<file path="src/rtl/mode_counter_if.sv">
// Control/status bundle for mode_counter: step controls in, count and flags out.
interface mode_counter_if #(
    parameter int Width = 8
);
    logic             enable;
    logic             up;
    logic [1:0]       mode;
    logic [Width-1:0] limit;
    logic             load;
    logic [Width-1:0] load_value;
    logic             start;
    logic [Width-1:0] count;
    logic             tc;
    logic             busy;

    modport master (
        output enable, up, mode, limit, load, load_value, start,
        input  count, tc, busy
    );

    modport slave (
        input  enable, up, mode, limit, load, load_value, start,
        output count, tc, busy
    );
endinterface

</file>
<file path="src/rtl/mode_counter.sv">
// Up/down counter with wrap, saturate, one-shot and hold modes plus a
// registered terminal-count flag; the one-shot run is a two-state FSM.
module mode_counter #(
    parameter int Width = 8
) (
    input  logic           clk,
    input  logic           reset,
    mode_counter_if.slave  bus
);
    localparam logic [1:0] MODE_WRAP = 2'b00;
    localparam logic [1:0] MODE_SAT  = 2'b01;
    localparam logic [1:0] MODE_ONE  = 2'b10;
    localparam logic [Width-1:0] ONE = Width'(1);

    typedef enum logic {IDLE = 1'b0, RUN = 1'b1} state_e;

    state_e           state_q, state_d;
    logic [Width-1:0] count_q, count_d;
    logic             tc_q, tc_d;
    logic             term;

    // Non-terminal step in the selected direction, modulo 2^Width.
    function automatic logic [Width-1:0] step_val(input logic [Width-1:0] c,
                                                   input logic dir_up);
        return dir_up ? c + ONE : c - ONE;
    endfunction

    // Count above limit while counting up is treated as terminal.
    assign term = bus.up ? (count_q >= bus.limit) : (count_q == '0);

    always_ff @(posedge clk) begin
        if (reset) begin
            state_q <= IDLE;
            count_q <= '0;
            tc_q    <= 1'b0;
        end else begin
            state_q <= state_d;
            count_q <= count_d;
            tc_q    <= tc_d;
        end
    end

    always_comb begin
        state_d = state_q;
        count_d = count_q;
        tc_d    = 1'b0;

        if (bus.load) begin
            count_d = bus.load_value;
        end else begin
            unique case (bus.mode)
                MODE_WRAP: begin
                    if (bus.enable) begin
                        if (term) begin
                            count_d = bus.up ? '0 : bus.limit;
                            tc_d    = 1'b1;
                        end else begin
                            count_d = step_val(count_q, bus.up);
                        end
                    end
                end
                MODE_SAT: begin
                    if (bus.enable) begin
                        if (term) tc_d = 1'b1;
                        else      count_d = step_val(count_q, bus.up);
                    end
                end
                MODE_ONE: begin
                    if (state_q == IDLE) begin
                        if (bus.start) begin
                            count_d = bus.up ? '0 : bus.limit;
                            state_d = RUN;
                        end
                    end else if (bus.enable) begin
                        if (term) begin
                            tc_d    = 1'b1;
                            state_d = IDLE;
                        end else begin
                            count_d = step_val(count_q, bus.up);
                        end
                    end
                end
                default: ;
            endcase
        end

        // The one-shot FSM only lives while mode selects it.
        if (bus.mode != MODE_ONE) state_d = IDLE;
    end

    assign bus.count = count_q;
    assign bus.tc    = tc_q;
    assign bus.busy  = (state_q == RUN);
endmodule

</file>
<file path="src/flat_wrapper.sv">
// flat-port wrapper written by rule: the top's interface ports become plain ports
module mode_counter_flat 
#(
    parameter int Width = 8
)
  (clk, reset, bus_enable, bus_up, bus_mode, bus_limit, bus_load, bus_load_value, bus_start, bus_count, bus_tc, bus_busy);
  mode_counter_if #(.Width(Width)) bus_i ();
  input  logic clk;
  input  logic reset;
  input wire logic [$bits(bus_i.enable)-1:0] bus_enable;
  input wire logic [$bits(bus_i.up)-1:0] bus_up;
  input wire logic [$bits(bus_i.mode)-1:0] bus_mode;
  input wire logic [$bits(bus_i.limit)-1:0] bus_limit;
  input wire logic [$bits(bus_i.load)-1:0] bus_load;
  input wire logic [$bits(bus_i.load_value)-1:0] bus_load_value;
  input wire logic [$bits(bus_i.start)-1:0] bus_start;
  output wire logic [$bits(bus_i.count)-1:0] bus_count;
  output wire logic [$bits(bus_i.tc)-1:0] bus_tc;
  output wire logic [$bits(bus_i.busy)-1:0] bus_busy;
  assign bus_i.enable = bus_enable;
  assign bus_i.up = bus_up;
  assign bus_i.mode = bus_mode;
  assign bus_i.limit = bus_limit;
  assign bus_i.load = bus_load;
  assign bus_i.load_value = bus_load_value;
  assign bus_i.start = bus_start;
  assign bus_count = bus_i.count;
  assign bus_tc = bus_i.tc;
  assign bus_busy = bus_i.busy;
  mode_counter #(.Width(Width)) u_core (.clk(clk), .reset(reset), .bus(bus_i));
endmodule
</file>
<file path="config.mk">
export PLATFORM = asap7
export DESIGN_NAME = mode_counter_flat
export DESIGN_NICKNAME = d
export VERILOG_FILES = /design/src/rtl/mode_counter_if.sv /design/src/rtl/mode_counter.sv /design/src/flat_wrapper.sv
export SDC_FILE = /design/constraint.sdc
export NUM_CORES = 1
export LEC_CHECK = 0
export ABC_AREA = 1
export BUFFER_PORTS_ARGS = -buffer_cell BUFx2_ASAP7_75t_R
export CORE_UTILIZATION = 30
export CORNER = WC
export DETAILED_ROUTE_END_ITERATION = 7
export GPL_TIMING_DRIVEN = 0
export PLACE_DENSITY = 0.6
export SLEW_MARGIN = 20
export SYNTH_ARGS = -nofsm -noshare
export SYNTH_HDL_FRONTEND = slang
export SYNTH_SLANG_ARGS = --single-unit
</file>
<file path="constraint.sdc">
# times in ps, capacitances in fF
create_clock -name clk -period 620 [get_ports clk]
set_input_delay 0 -clock clk [delete_from_list [all_inputs] [get_ports clk]]
set_output_delay 0 -clock clk [all_outputs]
set_load 0.5 [all_outputs]
</file>
==> out/results.tsv, run 1 <==
metric	value	unit
area leader, netlist	AOI21x1	
Diodes inserted	0	
vias in the first global route	2190	
Cell Chain, Critical Path	BUFx3, NOR2x1, NOR2x1, NAND2x1, AOI21x1, OAI21x1, AOI21x1, NAND2x2, BUFx12f, AOI21x1, OA21x2, OAI21x1, AOI21x1, BUFx2	
CTS Buf Count	3	
slew at the pin with the worst max-slew slack	151	ps
CP endpoint kind	flop	
ranking of synthesized cells by area	AOI21x1 13%, OAI21x1 12%, NAND2x1 11%	
Starting Density	30.3	%
status	completed	
# setup viols final	0	
final max-slew violation count	0	
syn nets	278	
top-level I/O count	34	
Crit Path Class	reg2reg	
WL/cell	1.73	um
fin area	34.1	sq um
biggest fanout along the worst timing path	10	
routability cong.	0.580	
die footprint	139	sq um
Yosys warnings	1	
gr usage total	5.81	%
Seq cells post-synth	10	
Worst EP required	667	ps
Fillers	523	
share of cells above drive strength 1	41.4	%
Yosys cell types	31	
clock sinks	10	
M2 Routed Length	270	um
critical path startpoint category	flop	
clk slew on worst S/H paths	34	ps
ANT nets after route	0	
Core Util, Final	35.9	%
M3 routed WL	305	um
first-pass GRT wire length	1.03	mm
hold_ws	4.45	ps
sequential fraction of the synthesis area	10.1	%
clock buffer depth	2	
Top cell by count, worst path	AOI21x1	
post-synthesis area per instance	0.114	sq um
clock root buffer	BUFx2	
RSZ-0062 raised after global routing	no	
pre-CTS setup slack	138	ps
power per cell area	2900	nW/um^2
fin crit share	79.6	%
worst hold-check path type	in2reg	
Max-Cap Viols	0	
Fin Setup TNS	0	ps
clock skew	4.53	ps
Final nets	324	
H-Tree Depth	1	
Post-DP Area	33.1	sq um
Final Hold Vio Count	0	
vias	2203	
core area	95.0	sq um
DR pass1 iterations	2	
relative slew slack	52.7	%
crit path DAT	540	ps
post-DP HPWL	532	um
input/output buffers	30	
Period minus WS final	493	ps
vias per inst	5.97	
Synth Cell Area	28.8	sq um
FP Rows	36	
Final WS setup	127	ps
initial DRC count	23	
Worst-Skew Late Latency	61	ps
DIE WIDTH	11.8	um
GRT overflow	0	
Area Growth Syn to Fin	18.4	%
largest net degree at the start of global routing	11	
DRC	0	
Total Routed Length	637	um
die height	11.8	um
# Post-CTS Setup Buffers	0	
Gate Count Post-Synth	253	
routed wl M4	43	um
CTS tree	built	
Max VDD drop	0.676	mV
P_leak	0.373	uW
post-synth top area share	12.5	%
Largest stage delay, worst path	95	ps
Max Fclk	2.03	GHz
Slowest cell on crit path	DFFHQNx1	
-- cells by family after synthesis --
| family | after synthesis | share of synthesized area, % |
|---|---|---|
| xor+xnor | 19 | 10.7 |
| simple gates | 85 | 29.7 |
| compound gates | 93 | 35.8 |
| buf+inv | 45 | 13.0 |
| fa+ha+maj | 1 | 0.708 |
| flops | 10 | 10.1 |
-- worst paths after layout --
kind,from,to,slack (ps),cells past startpoint
setup / recovery,u_core.bus.count[1],u_core.bus.count[2],127,14
hold / removal,bus_mode[0],u_core.bus.busy,4,3
setup reg to reg,u_core.bus.count[1],u_core.bus.count[2],127,14
hold reg to reg,u_core.bus.count[5],u_core.bus.count[5],138,4
-- Yosys cell counts, drive strengths merged --
| master | number |
|---|---|
| INV | 28 |
| AND3 | 2 |
| OA21 | 23 |
| DFFHQN | 10 |
| OA211 | 1 |
| NOR2 | 22 |
| OR3 | 2 |
| NAND3 | 6 |
| AND4 | 2 |
| AOI21 | 31 |
| AO21 | 8 |
| AND5 | 1 |
| AND2 | 9 |
| FA | 1 |
| XNOR2 | 8 |
| OAI21 | 29 |
| BUF | 17 |
| AOI22 | 1 |
| XOR2 | 11 |
| NAND2 | 41 |
-- critical path, delay by kind of cell, from the launching register on --
kind                   cells  cell delay, ps
buffers and inverters      3             119
AO/OA/AOI/OAI              7             169
flip-flops                 1              95
AND/OR/NAND/NOR            4              92
-- stage by stage --
stage	total power [uW]	cells
final	98.9	369
after global routing	103	369
after CTS	99.7	369
after detailed placement	89.3	355
after global placement	89.0	355
after floorplan	79.5	253
-- placed cells by master (no fill, tap or decap) --
cell type,count
AND2x2,7
AND2x4,2
AND3x1,2
AND4x1,2
AND5x1,1
AO21x1,8
AOI21x1,31
AOI22x1,1
BUFx12f,3
BUFx2,49
BUFx3,1
BUFx4f,2
BUFx6f,6
DFFHQNx1,10
FAx1,1
INVx1,25
INVx2,1
INVx5,1
INVx8,1
NAND2x1,36
NAND2x2,5
NAND3x1,6
NOR2x1,18
NOR2x2,4
OA211x2,1
OA21x2,23
OAI21x1,29
OR3x1,2
XNOR2x1,2
XNOR2x2,6
XOR2x2,11
-- registers in the layout (all words and copies together), names as in the netlist --
signal / count
u_core.bus.count: 8
u_core.bus.busy: 1
u_core.bus.tc: 1
-- repair_timing --
item / CTS / global route
hold buffers: 11 / 0
hold endpoints to repair: 10 / 0
gates resized for setup: 0 / 0
-- power breakdown --
part / leakage, uW / internal (uW) / switching [uW]
sequential: 0.0277 / 17.1 / 1.16
clock: 0.00283 / 3.88 / 5.73
combinational: 0.343 / 33.3 / 37.5
total: 0.373 / 54.2 / 44.3
-- layout make-up --
class                      count  area (sq um)  share of cell area [%]
multi-input combinational    198          22.2                    64.9
inverter                      28          1.40                    4.10
sequential                    10          2.92                    8.54
tap                           72          2.10                    6.15
clock buffer                   3         0.219                   0.641
timing repair buffer          41          2.99                    8.76
buffer                        17          2.35                    6.88
-- metal layers --
| metal | up-vias | part of all wire (%) | track usage [%] |
|---|---|---|---|
| M3 | 81 | 48 | 11.7 |
| M1 | 909 | - | - |
| M5 | 0 | 2.8 | 0.813 |
| M2 | 1192 | 42 | 13.8 |
| M6 | 0 | 0 | 0 |
| M4 | 21 | 6.8 | 1.89 |
| M7 | - | 0 | 0 |
Note: power is estimated with default switching activity, not from simulation.
==> run 2, diff against run 1 <==
==> constraint.sdc (replaced) <==
# times in ps, capacitances in fF
create_clock -name clk -period 507 [get_ports clk]
set_input_delay 0 -clock clk [delete_from_list [all_inputs] [get_ports clk]]
set_output_delay 0 -clock clk [all_outputs]
set_load 0.5 [all_outputs]
==> out/results.tsv, run 2 (same netlist as run 1, synthesis figures left out) <==
metric	value	unit
status	completed	
r2r setup slk	15	ps
DIE WIDTH	11.8	um
WL/cell	1.73	um
input/output buffers	30	
first-pass GRT wire length	1.03	mm
most frequent cells in the layout	50 x BUFx2, 36 x NAND2x1, 31 x AOI21x1	
Starting Density	30.3	%
hold path depth	3	
most common cell after layout, fill and taps aside	BUFx2	
Area Growth Syn to Fin	19.0	%
Final nets	326	
clock skew	5.10	ps
# setup viols final	0	
Max VDD drop	0.827	mV
min-delay src	bus_mode[0]	
crit path DAT	533	ps
Period minus WS final	492	ps
DR pass1 iterations	2	
Worst-Skew Late Latency	62	ps
core area	95.0	sq um
reg2reg start	u_core.bus.count[3]	
share of cells above drive strength 1	41.8	%
clock sinks	10	
Max Fclk	2.03	GHz
max FFs per register	8	
vias	2204	
largest net degree at the start of global routing	11	
DRC	0	
top-level I/O count	34	
Worst EP required	549	ps
worst hold-check path type	in2reg	
routability cong.	0.580	
P_leak	0.376	uW
die footprint	139	sq um
Max-Cap Viols	0	
Crit Path Class	reg2reg	
GRT overflow	0	
critical path startpoint category	flop	
ANT nets after route	0	
vias in the first global route	2190	
Slowest cell on crit path	DFFHQNx1	
Diodes inserted	0	
gr usage total	5.81	%
clk slew on worst S/H paths	36	ps
H-Tree Depth	1	
post-DP HPWL	532	um
RSZ-0062 raised after global routing	no	
clock buffer depth	2	
fin crit share	97.0	%
biggest fanout along the worst timing path	10	
Final Hold Vio Count	0	
FF+latch area	2.92	sq um
die height	11.8	um
power per cell area	3550	nW/um^2
vias per inst	5.94	
clock root buffer	BUFx2	
Final WS setup	15.2	ps
Worst R2R Path Depth	13	
Fillers	524	
initial DRC count	22	
relative slew slack	51.9	%
Hold Path Sink	u_core.bus.busy	
multi-input logic area	22.2	sq um
Fin Setup TNS	0	ps
FP Rows	36	
CP endpoint kind	flop	
final max-slew violation count	0	
Total Routed Length	642	um
pre-CTS setup slack	25.5	ps
Largest stage delay, worst path	94	ps
Reg-to-Reg End	u_core.bus.count[1]	
Cell Chain, Critical Path	BUFx12f, NAND2x2, NOR2x2, AND2x4, AND2x4, AOI21x1, BUFx6f, BUFx3, NAND2x1, OA21x2, OAI21x1, OAI21x1, AOI21x1	
CTS tree	built	
slew at the pin with the worst max-slew slack	154	ps
CTS Buf Count	3	
[run 2: cell count changes in the layout (fill, tap and decap cells not counted), sizes merged]
cell,delta
BUF,+2
[run 2: per-layer routing]
layer	track usage [%]	vias to the layer above	routed length [um]
M2	13.8	1186	271
M1	-	913	-
M7	0	-	0
M4	1.89	20	47
M5	0.813	0	17
M3	11.7	85	306
M6	0	0	0
[run 2: worst max-delay path by stage]
stage | depth (start not counted) | slack (ps) | endpoint | from
2_1_floorplan | 11 | 55 | u_core.bus.count[7] | u_core.bus.count[1]
3_3_place_gp | 14 | 28 | u_core.bus.count[7] | u_core.bus.count[1]
3_5_place_dp | 14 | 25 | u_core.bus.count[7] | u_core.bus.count[1]
4_1_cts | 14 | 9 | u_core.bus.count[2] | u_core.bus.count[1]
5_1_grt | 13 | 0.1 | u_core.bus.count[2] | u_core.bus.count[3]
6_report | 13 | 15 | u_core.bus.count[1] | u_core.bus.count[3]
[run 2: timing repair]
action,in CTS,in global routing
gates resized for setup,0,0
setup buffers,0,2
hold buffers,11,0
endpoints found under the hold margin,10,0
endpoints found under the setup margin,0,1
[run 2: through the flow]
step           utilization (%)  hold WS (ps)  cells  total power, uW  cell area (sq um)
3_5_place_dp              34.9          54.4    355              109               33.1
5_1_grt                   36.1          2.30    371              127               34.3
6_report                  36.1          3.05    371              122               34.3
4_1_cts                   35.9          3.99    369              122               34.1
3_3_place_gp              34.9          53.5    355              109               33.1
2_1_floorplan                -          33.4    253             97.2               28.8
[run 2: worst max-delay path, delay by kind of cell, from the launching register on]
family	cells	cell delay (ps)
AO/OA/AOI/OAI	5	126
buffers and inverters	3	124
flip-flops	1	94
AND/OR/NAND/NOR	5	124
[run 2: cell type report]
class | instances | share of cell area (%)
repair buffers | 43 | 9.18
multi-input cells | 198 | 64.6
inverters | 28 | 4.08
plain buffers | 17 | 6.85
well taps | 72 | 6.12
clock buffers | 3 | 0.638
flip-flops and latches | 10 | 8.50
[run 2: where the power goes]
part	switching, uW	internal (uW)
clock	7.20	4.75
sequential	1.31	20.9
combinational	46.1	41.2
==> run 3, diff against run 2 <==
--- a/config.mk
+++ b/config.mk
@@ -5,13 +5,12 @@
 export SDC_FILE = /design/constraint.sdc
 export NUM_CORES = 1
 export LEC_CHECK = 0
-export ABC_AREA = 1
 export BUFFER_PORTS_ARGS = -buffer_cell BUFx2_ASAP7_75t_R
 export CORE_UTILIZATION = 30
 export CORNER = WC
 export DETAILED_ROUTE_END_ITERATION = 7
 export GPL_TIMING_DRIVEN = 0
-export PLACE_DENSITY = 0.6
+export PLACE_DENSITY = 0.61
 export SLEW_MARGIN = 20
 export SYNTH_ARGS = -nofsm -noshare
 export SYNTH_HDL_FRONTEND = slang
==> out/results.tsv, run 3 <==
metric	value	unit
final max-slew violation count	0	
count leader, synth	INVx1	
Primary FF master, synth	DFFHQNx1	
DIE WIDTH	10.6	um
clock skew	5.71	ps
vias	2012	
crit path DAT	543	ps
Crit Path Class	reg2reg	
relative slew slack	70.0	%
adder-cell share of the synthesized area	2.11	%
status	completed	
CTS tree	built	
Final nets	279	
first-pass GRT wire length	907	um
fin crit share	99.7	%
CTS Buf Count	3	
commonest cells in the netlist	27 x INVx1, 16 x AO21x1, 15 x NAND2x1	
switching share of power	37.3	%
Starting Density	31.0	%
biggest fanout along the worst timing path	5	
Compound-Gate Fraction of Synth Area	27.6	%
FP Rows	31	
vias in the first global route	1904	
Seq cells post-synth	10	
CP endpoint kind	flop	
sequential share of power	22.9	%
Post-synth ARST share	0	%
DRC	0	
Fillers	398	
die height	10.6	um
Area Growth Syn to Fin	27.3	%
Gate Count Post-Synth	196	
fin area	28.1	sq um
P_leak	0.309	uW
power per cell area	3360	nW/um^2
input/output buffers	32	
pre-CTS setup slack	-5.99	ps
ANT nets after route	0	
Max Fclk	1.98	GHz
largest net degree at the start of global routing	11	
Final Hold Vio Count	0	
die footprint	112	sq um
clk slew on worst S/H paths	37	ps
H-Tree Depth	1	
sequential fraction of the synthesis area	13.2	%
core area	71.4	sq um
area leader, netlist	DFFHQNx1	
share of cells above drive strength 1	46.6	%
Logic pwr share	61.3	%
Yosys cell types	39	
clock buffer depth	2	
clock root buffer	BUFx2	
GRT overflow	0	
vias per inst	6.39	
sw power	35.3	uW
Total Routed Length	564	um
ranking of synthesized cells by area	DFFHQNx1 13%, AO21x1 6.3%, NAND2x1 5.9%	
gr usage total	6.37	%
internal power	59.1	uW
Inst Count DP	290	
most frequent cells in the layout	60 x BUFx2, 27 x INVx1, 16 x AO21x1	
Worst EP required	545	ps
Max-Cap Viols	0	
Final WS setup	1.54	ps
main combinational cell family by area after synthesis	simple AND/OR/NAND/NOR gates	
Post-DP Area	26.2	sq um
WL/cell	1.79	um
Synth Cell Area	22.1	sq um
# setup viols final	0	
DR pass1 iterations	4	
Clk pwr share	15.8	%
Worst-Skew Late Latency	63	ps
initial DRC count	60	
post-synth top area share	13.2	%
syn nets	221	
Period minus WS final	505	ps
simple-gate portion of the synthesized area	33.2	%
worst hold-check path type	in2reg	
Non-Filler Instances	315	
post-synthesis area per instance	0.113	sq um
post-CTS sizing	0	
Yosys warnings	1	
most common cell after layout, fill and taps aside	BUFx2	
max FFs per register	8	
routability cong.	0.513	
hold_ws	0.457	ps
critical path startpoint category	flop	
clock sinks	10	
post-DP HPWL	434	um
Diodes inserted	0	
xor/xnor share of the synthesized area	11.1	%
RSZ-0062 raised after global routing	yes	
slew at the pin with the worst max-slew slack	96.0	ps
top-level I/O count	34	
Max VDD drop	0.586	mV
-- run 3: cell count changes after synthesis, moves of 8 or more --
cell | previous run | this run
AOI21x1 | 31 | 7
AO221x1 | 0 | 8
NOR2x1 | 18 | 2
OR3x1 | 2 | 10
OA21x2 | 23 | 7
NAND2x1 | 36 | 15
OAI21x1 | 29 | 2
AO21x1 | 8 | 16
AND3x1 | 2 | 11
-- run 3: critical path: stages (launching register included) --
cell and delay (ps):
DFFHQNx1 99, BUFx6f 39, OA211x2 47, OA22x2 41, MAJx2 42, OA21x2 48
BUFx12f 33, AO21x1 32, OA21x2 25, OA211x2 49, OAI22x1 22
-- run 3: power by group through the flow --
stage	logic, uW	registers (uW)	clock network (uW)
after floorplan	44.5	22.2	0
after global placement	54.3	22.4	0
after detailed placement	54.6	22.4	0
after CTS	56.7	21.6	15.0
after global routing	60.8	21.7	15.7
final	58.0	21.6	15.0
-- run 3: cells by family (layout without fill, tap and decap cells) --
logic type / Yosys count / after routing
buffers and inverters: 42 / 99
adders and majority gates: 3 / 3
and+or+nand+nor: 73 / 73
AOI/OAI and AO/OA: 53 / 53
xor gates and xnor gates: 15 / 15
DFF: 10 / 10
-- run 3: worst paths after layout --
kind,startpoint,end,slack [ps],cells after the start
max,u_core.bus.count[1],u_core.bus.count[6],2,10
min reg2reg,u_core.bus.count[7],u_core.bus.count[7],104,2
max reg2reg,u_core.bus.count[1],u_core.bus.count[6],2,10
min,bus_load_value[3],u_core.bus.count[3],0.5,4
-- run 3: final cells by class --
class / count / area [sq um] / share of cell area (%)
Clock buffer: 4 / 0.335 / 1.19
Sequential cell: 10 / 2.92 / 10.4
Buffer: 15 / 1.65 / 5.85
Multi-Input combinational cell: 144 / 16.4 / 58.1
Timing Repair Buffer: 53 / 3.89 / 13.8
Inverter: 27 / 1.18 / 4.20
Tap cell: 62 / 1.81 / 6.42
-- run 3: per-layer routing --
layer / routed length (um) / track usage (%)
M4: 67 / 2.30
M5: 10 / 0.912
M7: 0 / 0
M3: 280 / 13.1
M2: 205 / 14.3
M6: 0 / 0
-- run 3: per-stage QoR --
step	utilization, %	TNS [ps]	total power, uW
final	39.4	0	94.7
after global routing	39.4	-18.2	98.2
after CTS	38.6	0	93.3
after floorplan	-	0	66.7
after detailed placement	36.7	-19.4	77.0
after global placement	36.7	-12.9	76.7
-- run 3: timing repair --
action	in CTS	in global routing
setup buffers	4	6
cloned	1	0
hold buffers	8	2
endpoints found under the hold margin	9	2
pin swaps	5	8
setup endpoints to repair	5	5
